$ cat src/rtl/spi_pkg.sv
// Shared types and constants for the SPI transmit arbiter and its transmitter.
// Holds the arbiter state encoding and a one-hot to index helper.
package spi_pkg;

    localparam int SPI_DATA_WIDTH = 8;
    localparam int SPI_NUM_REQ    = 4;
    localparam int SPI_GAP_CYCLES = 4;
    localparam int SPI_MAX_REQ    = 8;

    typedef enum logic [2:0] {
        IDLE,
        ARB,
        LOAD,
        WAIT_BUSY,
        WAIT_DONE,
        GAP
    } arb_state_t;

    // Returns the index of the set bit; the vector is sized for the largest requester count.
    function automatic logic [2:0] onehot_to_idx(input logic [SPI_MAX_REQ-1:0] onehot);
        logic [2:0] idx;
        idx = '0;
        for (int i = 0; i < SPI_MAX_REQ; i++) begin
            if (onehot[i]) begin
                idx = 3'(i);
            end
        end
        return idx;
    endfunction

endpackage

$ cat src/rtl/spi_tx_arbiter_rr_priority_picker.sv
// Combinational rotating-priority picker: first set request at or above ptr, with wrap.
// Tying ptr to zero turns it into a plain lowest-index-wins priority encoder.
module rr_priority_picker
    import spi_pkg::*;
#(
    parameter int P_NUM_REQ = SPI_NUM_REQ
)(
    input  logic [P_NUM_REQ-1:0]         req,
    input  logic [$clog2(P_NUM_REQ)-1:0] ptr,
    output logic [$clog2(P_NUM_REQ)-1:0] winner,
    output logic                         found
);

    localparam int IW = $clog2(P_NUM_REQ);

    logic [P_NUM_REQ-1:0] grant_oh;
    logic [IW:0]          pos_ext;
    logic [IW-1:0]        pos;

    // Walk the requests starting at ptr; pos_ext carries one spare bit so the wrap is a subtract.
    always_comb begin
        grant_oh = '0;
        found    = 1'b0;
        pos_ext  = '0;
        pos      = '0;
        for (int k = 0; k < P_NUM_REQ; k++) begin
            pos_ext = {1'b0, ptr} + (IW+1)'(k);
            if (pos_ext >= (IW+1)'(P_NUM_REQ)) begin
                pos_ext = pos_ext - (IW+1)'(P_NUM_REQ);
            end
            pos = pos_ext[IW-1:0];
            if (!found && req[pos]) begin
                grant_oh[pos] = 1'b1;
                found         = 1'b1;
            end
        end
    end

    assign winner = IW'(onehot_to_idx(SPI_MAX_REQ'(grant_oh)));

endmodule

$ cat src/rtl/spi_tx_arbiter.sv
// Shares one SPI master transmitter between several requesters, one whole burst at a time.
// Define SPI_ARB_FIXED_PRIO_EN for fixed lowest-index priority instead of round-robin.
module spi_tx_arbiter
    import spi_pkg::*;
#(
    parameter int P_DATA_WIDTH = SPI_DATA_WIDTH,
    parameter int P_NUM_REQ    = SPI_NUM_REQ,
    parameter int P_GAP_CYCLES = SPI_GAP_CYCLES
)(
    input  logic                              clk_100,
    input  logic                              s_rst,
    input  logic [P_NUM_REQ-1:0]              req_valid,
    input  logic [P_NUM_REQ*P_DATA_WIDTH-1:0] req_data,
    input  logic [P_NUM_REQ-1:0]              req_last,
    output logic [P_NUM_REQ-1:0]              req_ready,
    output logic                              tx_valid,
    output logic [P_DATA_WIDTH-1:0]           tx_data,
    input  logic                              tx_ready,
    output logic [P_NUM_REQ-1:0]              cs_sel,
    output logic [$clog2(P_NUM_REQ)-1:0]      grant_id,
    output logic                              arb_busy
);

    localparam int IW = $clog2(P_NUM_REQ);

    arb_state_t           state;
    arb_state_t           state_nxt;
    logic [IW-1:0]        rr_ptr;
    logic [IW-1:0]        rr_ptr_nxt;
    logic [IW-1:0]        grant_nxt;
    logic [IW-1:0]        pick_ptr;
    logic [IW-1:0]        pick_idx;
    logic                 pick_found;
    logic [P_NUM_REQ-1:0] cs_nxt;
    logic                 last_q;
    logic                 last_nxt;
    logic [7:0]           gap_cnt;
    logic [7:0]           gap_nxt;

`ifdef SPI_ARB_FIXED_PRIO_EN
    assign pick_ptr = '0;
`else
    assign pick_ptr = rr_ptr;
`endif

    rr_priority_picker #(
        .P_NUM_REQ (P_NUM_REQ)
    ) u_picker (
        .req    (req_valid),
        .ptr    (pick_ptr),
        .winner (pick_idx),
        .found  (pick_found)
    );

    always_ff @(posedge clk_100) begin
        if (s_rst) begin
            state    <= IDLE;
            rr_ptr   <= '0;
            grant_id <= '0;
            cs_sel   <= '0;
            last_q   <= 1'b0;
            gap_cnt  <= '0;
        end else begin
            state    <= state_nxt;
            rr_ptr   <= rr_ptr_nxt;
            grant_id <= grant_nxt;
            cs_sel   <= cs_nxt;
            last_q   <= last_nxt;
            gap_cnt  <= gap_nxt;
        end
    end

    // The handshake outputs exist only in LOAD, so every other state presents zeros to both sides.
    always_comb begin
        state_nxt  = state;
        rr_ptr_nxt = rr_ptr;
        grant_nxt  = grant_id;
        cs_nxt     = cs_sel;
        last_nxt   = last_q;
        gap_nxt    = gap_cnt;
        tx_valid   = 1'b0;
        tx_data    = '0;
        req_ready  = '0;

        case (state)
            IDLE: begin
                if (|req_valid) begin
                    state_nxt = ARB;
                end
            end

            ARB: begin
                cs_nxt = '0;
                if (pick_found) begin
                    grant_nxt        = pick_idx;
                    cs_nxt[pick_idx] = 1'b1;
                    state_nxt        = LOAD;
                end else begin
                    state_nxt = IDLE;
                end
            end

            LOAD: begin
                tx_valid            = req_valid[grant_id];
                req_ready[grant_id] = tx_ready;
                for (int i = 0; i < P_NUM_REQ; i++) begin
                    if (grant_id == IW'(i)) begin
                        tx_data = req_data[i*P_DATA_WIDTH +: P_DATA_WIDTH];
                    end
                end
                if (req_valid[grant_id] && tx_ready) begin
                    last_nxt  = req_last[grant_id];
                    state_nxt = WAIT_BUSY;
                end
            end

            // Ready dropping proves the transmitter took the word before we look for completion.
            WAIT_BUSY: begin
                if (!tx_ready) begin
                    state_nxt = WAIT_DONE;
                end
            end

            WAIT_DONE: begin
                if (tx_ready) begin
                    if (last_q) begin
                        state_nxt = GAP;
                        cs_nxt    = '0;
                        gap_nxt   = '0;
`ifndef SPI_ARB_FIXED_PRIO_EN
                        rr_ptr_nxt = (grant_id == IW'(P_NUM_REQ-1)) ? '0 : grant_id + 1'b1;
`endif
                    end else begin
                        state_nxt = LOAD;
                    end
                end
            end

            GAP: begin
                if (gap_cnt == 8'(P_GAP_CYCLES-1)) begin
                    gap_nxt   = '0;
                    state_nxt = IDLE;
                end else begin
                    gap_nxt = gap_cnt + 8'd1;
                end
            end

            default: begin
                state_nxt = IDLE;
            end
        endcase
    end

    assign arb_busy = (state != IDLE);

endmodule
$ cat config.mk
export PLATFORM = ihp-sg13g2
export DESIGN_NAME = spi_tx_arbiter
export DESIGN_NICKNAME = d
export VERILOG_FILES = /design/src/rtl/spi_pkg.sv /design/src/rtl/spi_tx_arbiter_rr_priority_picker.sv /design/src/rtl/spi_tx_arbiter.sv
export SDC_FILE = /design/constraint.sdc
export NUM_CORES = 1
export LEC_CHECK = 0
export ABC_AREA = 1
export BUFFER_PORTS_ARGS = -buffer_cell sg13g2_buf_2
export CAP_MARGIN = 20
export CORE_MARGIN = 22
export CORE_UTILIZATION = 41
export DETAILED_ROUTE_END_ITERATION = 12
export GPL_TIMING_DRIVEN = 0
export HOLD_SLACK_MARGIN = 0.03
export PLACE_DENSITY = 0.79
export SLEW_MARGIN = 15
export SYNTH_ARGS = -nofsm -noshare
export SYNTH_HDL_FRONTEND = slang
export SYNTH_SLANG_ARGS = --single-unit
$ cat constraint.sdc
create_clock -name clk_100 -period 1.15 [get_ports clk_100]
set_input_delay 0.1725 -clock clk_100 [delete_from_list [all_inputs] [get_ports clk_100]]
set_output_delay 0.1725 -clock clk_100 [all_outputs]
set_load 0.005 [all_outputs]
==> summary by stage, run 1 <==
Finish
The final-layout fill cell count is 390. The library cells used most frequently in the layout, excluding fill and tap cells, are 71 x sg13g2_buf_2, 36 x sg13g2_buf_1, 28 x sg13g2_nand2_2, 25 x sg13g2_a22oi_1, 22 x sg13g2_inv_1. The library cell used most frequently in the layout, excluding fill and tap cells, is sg13g2_buf_2. The post-route core utilization is 61.5%. Cells with a size suffix above 1 make up 42.9% of the layout. The number of diodes is 0. The final layout contains 420 nets. The relative area change from synthesis to final layout is 45.9%. The final instance area is 4320 um^2.

Drt
In this run the remaining antenna-violating nets after routing total 0. After detailed routing, the number of remaining DRC violations is 0. The average routed wire per standard cell is 22.3 um. For this block, wires on Metal2 add up to 5270 um. The detailed-route via count is 2065. The number of iterations in the first detailed-routing pass is 4. Wire segments on Metal3 add up to 2580 um in the final route.

The sum of routed wire length over all layers is 8350 um. The violation count after the first detailed-route iteration is 145. After detailed routing, the Metal4 layer carries 503 um of wire.

Using the TritonRoute via totals, the vias-per-cell ratio works out to 5.51.

Clock network
The CTS tree is done. The clock net in this run drives a total of 20 sinks. Clock-pin slew was measured on the worst setup and hold paths at 0.04 ns. The H-tree was split into 2 levels. Clock latency on the worst-skew pair, taken at its later pin, is 0.19 ns. CTS placed an instance of sg13g2_buf_4 at the clock tree root.

The maximum clock path buffer count is 2. The count of hold-fix buffers inserted at cts is 0. TritonCTS created 5 clock buffers.

Floorplanning
The area of the core is 7030 um^2. The floorplan step set the die height to 129 um. The top-level port count is 63. The floorplan has 22 rows.

The die covers 16600 um^2. The inserted tap cell count is 0. From left edge to right edge, the die measures 129 um. For this configuration, the core starts out at a cell density of 42.2%.

Critical path
The cell occurring most often along the worst timing path is sg13g2_nand2_2. Together, buffers and inverters on the worst path number 2. On the worst path, the slowest cell contributes a delay of 0.25 ns. The kind of start point of the critical path is a register. The endpoint required time on the critical path is 1.21 ns. The worst-case reg-to-reg path depth is 12.

The data arrival time of the critical path is 1.36 ns. The master of the slowest instance on the critical path is sg13g2_dfrbpq_2. Broken down by cell family, the worst path's largest delay share belongs to simple AND/OR/NAND/NOR gates. Along the worst path, the maximum fanout reaches 7.

Traced cell by cell, the critical path runs through buf_2 -> nand2_1 -> nand2_2 -> nand2_2 -> nand2_2 -> nor2_2 -> nand3_1 -> buf_1 -> nor2_2 -> or2_1 -> a22oi_1 -> nor2_1. The reg-to-reg critical path startpoint is pick_ptr[0]. The worst setup path is captured at a register.

The endpoint of the lowest-slack register-to-register path is cs_sel[3]. Setup slack on the worst reg-to-reg path comes out at -0.15 ns. The start-to-end type of the worst setup path is reg -> reg.

STA
The max-slew violation total from the final report was 0. Once routing completed, OpenROAD measured the worst setup slack at -0.147 ns. Based on the critical path, the design can be clocked at up to 771 MHz. Setup repair after global routing could not meet its margin everywhere.

The setup-violating endpoint count in the final report is 22. The worst-case hold slack is 0.213 ns. The final setup skew is 0.00485 ns.

The worst relative slew slack is 91.1%. The final period utilization is 113%. In the final timing run, aggregate negative setup slack is -1.50 ns.

The number of max-fanout violations in the final report is 0. The number of endpoints with negative hold slack in the final report is 0. The shortest period the worst path allows is 1.30 ns.

The actual slew at the worst max-slew pin is 0.223 ns.

Pwr
In this run switching power makes up 31.6% of total power. The analysis attributes to net switching a power of 0.000824 W. The proportion of power drawn by flip-flops and latches is 43.5%. In this run, the clock network consumes 12.1% of the power. Across the VDD grid, the largest voltage drop is 5960 uV. Summing internal, switching and leakage power gives 0.00261 W.

The total power per unit cell area is 604 nW/um^2. Summed over all cells, the static leakage comes to 197 nW. The internal power contribution is 0.00179 W. The fraction of power consumed by combinational cells is 44.4%.

Global route
Entering global routing, the biggest net connects 9 pins. The first-pass GRT wire length is 12500 um. The global-route total usage across every layer is 6.86%.

Global routing finished with a remaining overflow of 0. The initial antenna violation count is 0. The via count of the first global-routing pass is 1978.

Job
The number of max-cap violations is 0.

Logic synthesis
The number of instances in the synthesized netlist is 243. The number of distinct library cells after synthesis is 31. The yosys synthesis warning count is 1. Averaged over all synthesized cells, the footprint is 12.2 um^2. Among all flip-flop cells after synthesis, the most frequent one is sg13g2_dfrbpq_1. Synthesis inferred 20 register bits.

The sequential cell area fraction in the yosys report is 33.1%. The netlist area before placement is 2960 um^2.

Placement
The port buffer count is 62. The estimated wirelength of the detail-placed design is 6130 um. Routability-driven placement finished with a final weighted congestion of 0.470. The area after detailed placement is 3740 um^2.

Worst hold path
The number of stages on the worst hold path is 4. For hold timing, the worst endpoint is pick_ptr[1]. The hold path startpoint is s_rst. The worst hold path belongs to the class in -> reg.

Status
The run finished, with violations left. The final reports fail on negative setup slack.
[cell families after synthesis]
logic type	share of synthesized area, %
AND/OR/NAND/NOR	34.5
XOR/XNOR	0.490
buffers and inverters	10.2
other	0.245
flip-flops	33.1
AO/OA/AOI/OAI	21.5
[what timing repair did]
action                                  in CTS  in global routing
pin swaps                                   14                 22
gates resized for setup                     41                 44
setup buffers                               21                 19
endpoints found under the setup margin      30                 33
[worst max path at each step]
stage	start	end	depth (start not counted)
floorplan	pick_ptr[0]	cs_sel[0]	11
global placement	pick_ptr[0]	cs_sel[0]	11
detailed placement	pick_ptr[0]	cs_sel[0]	13
CTS	pick_ptr[0]	state[0]	14
global route	pick_ptr[0]	cs_sel[3]	12
finish	pick_ptr[0]	cs_sel[3]	12
[power by group through the flow]
stage	clock [W]	sequential [W]	combinational [W]
after floorplan	0	0.00111	0.000498
after global placement	0	0.00112	0.000753
after detailed placement	0	0.00112	0.000796
after CTS	0.000320	0.00112	0.000900
after global routing	0.000343	0.00114	0.00125
final	0.000315	0.00114	0.00116
[cell usage after synthesis (2+ instances only)]
cell type        instances  area share [%]
sg13g2_nor2_1           33             8.1
sg13g2_nand2_1          32             7.8
sg13g2_inv_1            27             5.0
sg13g2_a21oi_1          25             7.7
sg13g2_a22oi_1          25             9.2
sg13g2_dfrbpq_1         20              33
sg13g2_nand2_2          16             5.9
sg13g2_o21ai_1          12             3.7
sg13g2_nor3_1            8             2.5
sg13g2_nand3_1           7             2.1
sg13g2_nor2b_1           5             1.5
sg13g2_buf_1             4            0.98
sg13g2_inv_2             4            0.98
sg13g2_nand2b_1          3            0.92
sg13g2_nor2_2            3             1.1
sg13g2_nand3b_1          2            0.86
sg13g2_nor3_2            2             1.1
sg13g2_nor4_1            2            0.74
[layer usage]
layer	up-vias	GRT usage [%]	part of all wire, %
Metal1	1083	-	-
Metal2	899	21.2	63
Metal3	83	7.96	31
Metal4	0	0.0292	6.0
Metal5	-	0	0
[flip-flops by register name, summed over array words and instances (netlist names)]
register,flops
cs_sel,4
gap_cnt,8
grant_id,2
last_q,1
pick_ptr,2
state,3
[metrics by stage]
| stage | setup slack (ns) | cells |
|---|---|---|
| 4_1_cts | -0.136 | 358 |
| 3_5_place_dp | -0.576 | 334 |
| 2_1_floorplan | 0.0249 | 262 |
| 5_1_grt | -0.233 | 375 |
| 3_3_place_gp | -0.141 | 324 |
| 6_report | -0.147 | 375 |
[cell type report]
cell class / instances / area, um^2 / area share, %
Inverter: 33 / 221 / 5.12
Clock buffer: 5 / 72.6 / 1.68
Timing Repair Buffer: 110 / 1040 / 24.0
Tie cell: 20 / 145 / 3.36
Multi-Input combinational cell: 183 / 1820 / 42.1
Sequential cell: 20 / 994 / 23.0
Buffer: 4 / 34.5 / 0.797
[worst min-delay path, cell delays in order]
cell and delay [ns]:
sg13g2_buf_2 0.06, sg13g2_inv_1 0.06, sg13g2_o21ai_1 0.05, sg13g2_nor2_1 0.03
Note: power is estimated with default switching activity, not from simulation.
==> run 2: changes to the inputs <==
Settings changed: CTS_CLUSTER_SIZE set to 7, SYNTH_HIERARCHICAL set to 1.
==> run 2 against run 1 <==
Net effect:
- the run still ends with negative setup slack unresolved
- sequential share of layout area down 0.46 points
- synthesized cell count grew 7.4%
- via count rose by 3.7%
- clock-buffer cell count rose by 2
==> summary by stage, run 2 <==
Floorplanning
The floorplan step set the die height to 131 um. The inserted tap cell count is 0. The die width is 131 um. The top-level port count is 63. The initial utilization of the core area, before any placement, comes to 42.8%. The total die area is 17100 um^2. The area of the core is 7190 um^2. The standard-cell row count is 22.

Finish
The final layout contains 433 nets. The most flop-heavy register is gap_cnt. The area used by multi-input combinational logic is 1930 um^2. The largest registers in the layout are gap_cnt (8), cs_sel (4), state (3). The repair_antennas step left the layout with diodes totalling 0. The commonest non-fill, non-tap cell in the layout is sg13g2_buf_2.

The area growth from synthesis to layout is 43.1%. The sequential cell area is 992 um^2. Leaving out fill and tap cells, the most frequent cells in the layout are 64 x sg13g2_buf_2, 37 x sg13g2_nand2_1, 36 x sg13g2_buf_1, 24 x sg13g2_a21oi_1.

Counting the fill cells in the layout gives 419. The flip-flop count of the largest register, all copies and words added is 8. The post-route netlist has 37.7% of its cells at a drive strength greater than 1.

STA
The number of endpoints with negative hold slack in the final report is 0. For the final database, setup skew stands at 0.00310 ns. The tightest hold path in the finished design has a slack of 0.148 ns.

Setup repair after global routing could not meet its margin everywhere. The max-slew violation total from the final report is 0. For the finished layout, the period the worst path requires is 1.49 ns.

The worst pin sits at a relative slew slack of 92.0%. The number of max-fanout violations in the final report came to 0. Summed over all failing endpoints, the final setup total negative slack is -1.63 ns. At the pin with the least slew margin, the transition time is 0.200 ns. The final critical path takes up 129% of the cycle. Derived from the worst setup path, the maximum achievable clock frequency is 672 MHz.

The setup-violating endpoint count in the final report is 7. After layout, the worst setup slack is -0.338 ns.

Status
The run finished, with violations left. The final reports fail on negative setup slack.

Critical path
The endpoint required time on the critical path is 1.22 ns. STA classifies the critical path endpoint as a register. STA puts the critical path data arrival time at 1.55 ns. Along the worst path, the maximum fanout reaches 8. By startpoint and endpoint, the worst setup path is classified as reg -> reg. The worst setup path is launched from a register.

Global route
For this run, global-route usage on Metal4 was measured as 0.271%. The initial antenna violation count was 0. Global routing consumed, on the Metal3 layer, 8.48% of the routing resources.

Summed over all layers, the global routing overflow is 0. The pin count of the biggest net entering global routing is 9. The global routing Metal2 resource utilization is 18.2%. The first-pass GRT wire length is 12500 um. In this run the most used layer during global routing was Metal2. The via count of the first global-routing pass was 2030. For this run, the total global-route usage over all layers was measured as 6.42%.

Logic synthesis
The basic-gate share of the synthesized area counting and, or, nand and nor cells is 36.9%. Counting instances in the post-synthesis netlist gives the leading cell types as 47 x sg13g2_nand2_1, 35 x sg13g2_nor2_1, 28 x sg13g2_inv_1. Summed over its instances, the top area cell type makes up 31.8% of the synthesized netlist area. The sequential cell area fraction in the yosys report is 31.8%. The xor/xnor cell area share of the yosys netlist is 0.472%. Counting flops and latches in the post-synthesis netlist gives 20. The cell taking the most area after synthesis is sg13g2_dfrbpq_1. The dominant combinational cell family by area after synthesis is simple AND/OR/NAND/NOR gates. Yosys instantiated no cell more often than sg13g2_nand2_1. The number of instances in the synthesized netlist is 261.

By area the synthesized netlist is led by sg13g2_dfrbpq_1 32%, sg13g2_nand2_1 11%, sg13g2_nor2_1 8.3%, sg13g2_a22oi_1 7.8%, sg13g2_a21oi_1 7.4%. The most used flip-flop cell after synthesis is sg13g2_dfrbpq_1. The netlist uses 25 different library cells. Summing the areas of all compound-gate instances in the mapped netlist gives 20.6% of the synthesized area. The portion of synthesized area spent on multiplexers is 0%. The yosys synthesis warning count is 4.

The post-synthesis average cell area is 11.8 um^2. The netlist area before placement is 3080 um^2.

Clock network
The count of hold-fix buffers inserted at cts is 0. The cell at the root of the clock tree is sg13g2_buf_4. The clock transition at the registers of the reported paths is 0.04 ns. The number of sinks on the clock net is 20. The CTS tree is done. The number of levels in the clock H-tree is 2. Counting along the longest clock path gives a buffer depth of 2. The CTS buffer count is 5. The later pin in the worst-skew pair is clocked with a latency of 0.19 ns.

Placement
The post-placement worst setup slack is -0.519 ns. At the end of routability-driven placement, the weighted congestion stood at 0.547. The estimated wirelength of the detail-placed design is 6310 um.

The port buffer count is 62.

Pwr
The standby leakage power is 199 nW. The total power per unit cell area is 605 nW/um^2. Across the VDD grid, the largest voltage drop is 8000 uV.

Drt
The number of antenna-violating nets in the routed design is 0. The average routed wire per standard cell is 21.6 um. The number of iterations in the first detailed-routing pass is 4.

Using the TritonRoute via totals, the vias-per-cell ratio works out to 5.49. The routed layout has 2142 vias. The violation count after the first detailed-route iteration is 149.

The sum of routed wire length over all layers is 8440 um. For this run, design rule violations remaining after detail routing come to 0.

Worst hold path
The path type of the worst min-delay path is in -> reg.

Job
The number of max-cap violations is 0.
## run 2: repair_timing
item                                    4_1_cts  5_1_grt
pin swaps                                    14       15
resized for setup                            37       31
endpoints found under the setup margin       23       28
setup buffers                                20       14
## run 2: worst paths after layout
path                                  start  depth (start not counted)          to  slack (ns)
worst min-delay path                  s_rst                          2  gap_cnt[3]        0.15
worst max-delay path            pick_ptr[0]                         16   cs_sel[3]       -0.34
worst min register to register   gap_cnt[2]                          2  gap_cnt[2]        0.31
worst max register to register  pick_ptr[0]                         16   cs_sel[3]       -0.34
## run 2: metrics by stage
| stage | utilization [%] | cell area, um^2 | power (W) | cells |
|---|---|---|---|---|
| 6_report | 61.3 | 4400 | 0.00266 | 390 |
| 5_1_grt | 61.3 | 4400 | 0.00283 | 390 |
| 4_1_cts | 58.0 | 4170 | 0.00252 | 376 |
| 3_5_place_dp | 53.4 | 3840 | 0.00203 | 350 |
| 3_3_place_gp | 52.6 | 3780 | 0.00198 | 342 |
| 2_1_floorplan | - | 3220 | 0.00167 | 280 |
## run 2: area by class of cell
class	instances	share of cell area, %
multi-input cells	202	43.7
tie cells	20	3.30
inverters	35	5.60
plain buffers	2	0.700
clock buffers	7	1.98
flip-flops and latches	20	22.5
repair buffers	104	22.2
## run 2: power by group
| group | internal, W | switching [W] |
|---|---|---|
| Combinational | 0.000529 | 0.000610 |
| Clock | 0.000179 | 0.000156 |
| Sequential | 0.00111 | 0.0000769 |
| Total | 0.00182 | 0.000844 |
## run 2: cell families after synthesis
family	after synthesis
xor gates and xnor gates	1
DFF	20
AOI/OAI and AO/OA	65
and+or+nand+nor	136
other	1
buffers and inverters	38
## run 2: worst max-delay path: stages (launching register included)
cell and delay, ns:
sg13g2_dfrbpq_2 0.21, sg13g2_buf_8 0.10, sg13g2_nor2_2 0.05, sg13g2_inv_2 0.04, sg13g2_nand2_1 0.05, sg13g2_nand2_1 0.05
sg13g2_nand2_2 0.06, sg13g2_nor2_2 0.07, sg13g2_nand3_1 0.19, sg13g2_buf_1 0.13, sg13g2_nor2_2 0.07, sg13g2_nor2_2 0.05
sg13g2_nand2_2 0.05, sg13g2_inv_4 0.03, sg13g2_o21ai_1 0.09, sg13g2_o21ai_1 0.06, sg13g2_nor2_1 0.06
## run 2: per-layer routing
layer | part of all wire (%) | routed length, um
Metal2 | 57 | 4810
Metal3 | 35 | 2990
Metal4 | 7.5 | 635
Metal5 | 0 | 0
==> run 3: changes to the inputs <==
Settings changed: CORE_UTILIZATION 41 to 47, PLACE_DENSITY 0.79 to 0.89, SYNTH_HIERARCHICAL 1 to not set, TNS_END_PERCENT set to 20.
==> run 3 against run 2 <==
Net effect:
- via count is 6.1% lower
- cell count is 8.2% lower
- routed wire length is 4.3% lower
- hold slack better by 0.059 ns
- maximum frequency is 11% higher
- critical path depth is 3 lower
- cell area is 6.2% lower
- sequential power is 4% lower
- total power is 7.8% lower
- core utilization is 7.7 points higher
- critical path type unchanged
- die area is 11% lower
- the flow still finishes with violations (negative setup slack)
==> summary by stage, run 3 (synthesized netlist as in run 1, its figures left out) <==
Floorplanning
The die is 123 um wide. Once the floorplan was initialized, standard cells occupied 49.5% of the core. In this run the standard cell core region covers 5990 um^2. In this run the count of I/O pins placed on the die edge is 63. In this run the vertical extent of the chip is 123 um. Tap insertion was completed with 0 tapcells. The total die area is 15200 um^2.

The standard-cell row count is 20.

Finish
The number of antenna diodes in the final layout is 0. The relative area change from synthesis to final layout is 39.4%. The final layout contains 403 nets.

Of the cells placed in the final design, the portion with a size suffix greater than 1 is 39.1%. In the layout the commonest cells are 69 x sg13g2_buf_2, 27 x sg13g2_nand2_1, 25 x sg13g2_a22oi_1. The largest registers in the layout are gap_cnt (8), cs_sel (4), state (3).

The number of cells in the finished layout apart from fillers is 358. The most flop-heavy register is gap_cnt. The flip-flop count of the largest register, all copies and words added is 8.

Leaving out fill and tap cells, the most frequent cell in the layout is sg13g2_buf_2.

Critical path
The signal on the critical path passes through buf_8 -> inv_8 -> nand2_2 -> nand2_2 -> nand2_2 -> nand2_2 -> nor2_2 -> nand3_1 -> nor2_2 -> buf_2 -> nor3_2 -> buf_1 -> a21oi_2. The worst setup path is of the reg -> reg kind. For the worst setup path, the data required time is 1.22 ns.

The cell occurring most often along the worst timing path is sg13g2_nand2_2. On the worst path, the slowest cell contributes a delay of 0.23 ns. Tracing the worst setup path back leads to its startpoint at pick_ptr[0]. The data arrival time of the critical path is 1.40 ns. The worst register-to-register path begins at pick_ptr[0]. Among all stages on the critical path, the largest delay is contributed by sg13g2_dfrbpq_2. The worst setup path is captured at a register. The kind of start point of the critical path is a register. The largest fanout on the critical path is 7.

Drt
The number of iterations in the first detailed-routing pass is 4. The number of remaining DRC errors is 0. In the detailed route, the total length drawn on Metal3 is 2550 um. For this block, the via count after detailed routing is 2011.

The Metal2 routed wirelength after detailed routing is 5170 um. Routed signal wires occupy layers up through Metal4. The routed via count divided by cell count is 5.62. After detailed routing, the average wire length per cell comes to 22.5 um. The sum of routed wire length over all layers is 8070 um. The violation count after the first detailed-route iteration is 106. After detailed routing, the Metal4 layer carries 350 um of wire.

The number of antenna-violating nets in the routed design is 0.

STA
The least setup slack across all paths after layout is -0.186 ns. Timing would allow up to 748 MHz. Headroom to the max-slew limit came out at 84.7%. The setup-violating endpoint count in the final report is 20. Dividing the final minimum period by the clock period gives 116%. Across the routed clock network, the largest skew measured is 0.00387 ns. The number of max-fanout violations in the final report is 0. The number of endpoints with negative hold slack in the final report was 0. For the pin with the worst max-slew slack, the measured transition is 0.385 ns.

The max-slew violation total from the final report is 0. Across all hold checks on the routed design, the worst slack comes to 0.207 ns. Setup repair after global routing could not meet its margin everywhere. The smallest clock period supported by the final layout is computed as 1.34 ns.

Worst hold path
The path type of the worst min-delay path is in -> reg. The worst hold path begins at s_rst.

Pwr
The total power is 0.00246 W. The net switching power figure is 0.000756 W. In this run the power density over the cells is 594 nW/um^2. Per report_power, the combinational group accounts for 40.7% of the total. The maximum ir drop on the vdd rail is 7380 uV. Registers are responsible for 46.4% of the overall power. In this run the static leakage power is 146 nW.

The internal power contribution is 0.00170 W. The clock network accounts for 12.9% of the total power. The switching power as a share of total power is 30.8%.

Placement
The estimated wirelength of the detail-placed design is 5990 um. The port buffer count is 62. Once placement completed, the tool counted placed cells totaling 334. The congestion estimate from routability-driven global placement came to 0.470.

Clock network
The clock passes through at most 2 buffers. Buffers inserted to repair hold after CTS numbered 0. The cell sitting at the root of the clock tree is a sg13g2_buf_4.

Clock-pin slew was measured on the worst setup and hold paths at 0.04 ns. The clock latency of the later-clocked register in the worst-skew pair is 0.19 ns. The CTS buffer count is 5. TritonCTS built the clock tree. The number of levels in the clock H-tree is 2. The clock net in this run drives a total of 20 sinks.

Job
The number of max-cap violations is 0.

Status
The flow ran to the end, but the final reports show violations. The checks that failed: negative setup slack.

Global route
Summed over all layers, the global routing overflow is 0. The first-pass GRT wire length is 12400 um. The initial antenna violation count came to 0.

Entering global routing, the biggest net connects 9 pins. The via count of the first global-routing pass is 1926. The global-route total usage across every layer is 7.10%.
## run 3: cell types whose count changed in the layout (fill, tap and decap cells not counted), sizes merged, moves of 2 or more
cell	delta
nor2	-6
o21ai	-5
nor2b	-5
a22oi	+3
nand3	-9
inv	-2
buf	-11
nand2	-5
## run 3: worst paths after layout
kind | slack (ns) | cells after the start | end
setup / recovery | -0.19 | 13 | grant_id[0]
hold reg to reg | 0.30 | 1 | gap_cnt[0]
hold / removal | 0.21 | 3 | cs_sel[1]
setup reg to reg | -0.19 | 13 | grant_id[0]
## run 3: timing repair
item	in CTS	in global routing
setup buffers	17	6
pin swaps	15	16
endpoints found under the setup margin	30	32
resized for setup	45	18
## run 3: power by group through the flow
stage               Sequential [W]  Combinational (W)  Clock (W)
detailed placement         0.00112           0.000794          0
global placement           0.00112           0.000742          0
global route               0.00114            0.00109   0.000350
finish                     0.00114           0.000999   0.000318
CTS                        0.00113           0.000906   0.000324
floorplan                  0.00111           0.000498          0
## run 3: worst max-delay path, delay by kind of cell (launching register included)
| family | cells | cell delay [ns] |
|---|---|---|
| flip-flops | 1 | 0.23 |
| buffers and inverters | 4 | 0.30 |
| AO/OA/AOI/OAI | 1 | 0.06 |
| AND/OR/NAND/NOR | 8 | 0.63 |
## run 3: per-stage QoR
stage	setup slack [ns]	cell area [um^2]	util (%)	setup TNS, ns
final	-0.186	4130	69.0	-1.43
after global placement	-0.124	3660	61.2	-1.22
after detailed placement	-0.565	3740	62.4	-5.98
after floorplan	0.0249	3100	-	0
after global routing	-0.266	4130	69.0	-3.15
after CTS	-0.136	4070	68.0	-1.11
## run 3: area by class of cell
class	instances	area, um^2
plain buffers	4	49.0
clock buffers	5	72.6
fillers	293	1860
inverters	33	214
multi-input cells	183	1750
flip-flops and latches	20	994
tie cells	20	145
repair buffers	93	907
## run 3: per-layer routing
| metal | track usage, % | up-vias |
|---|---|---|
| Metal2 | 22.0 | 889 |
| Metal1 | - | 1042 |
| Metal5 | 0 | - |
| Metal3 | 8.22 | 80 |
| Metal4 | 0 | 0 |
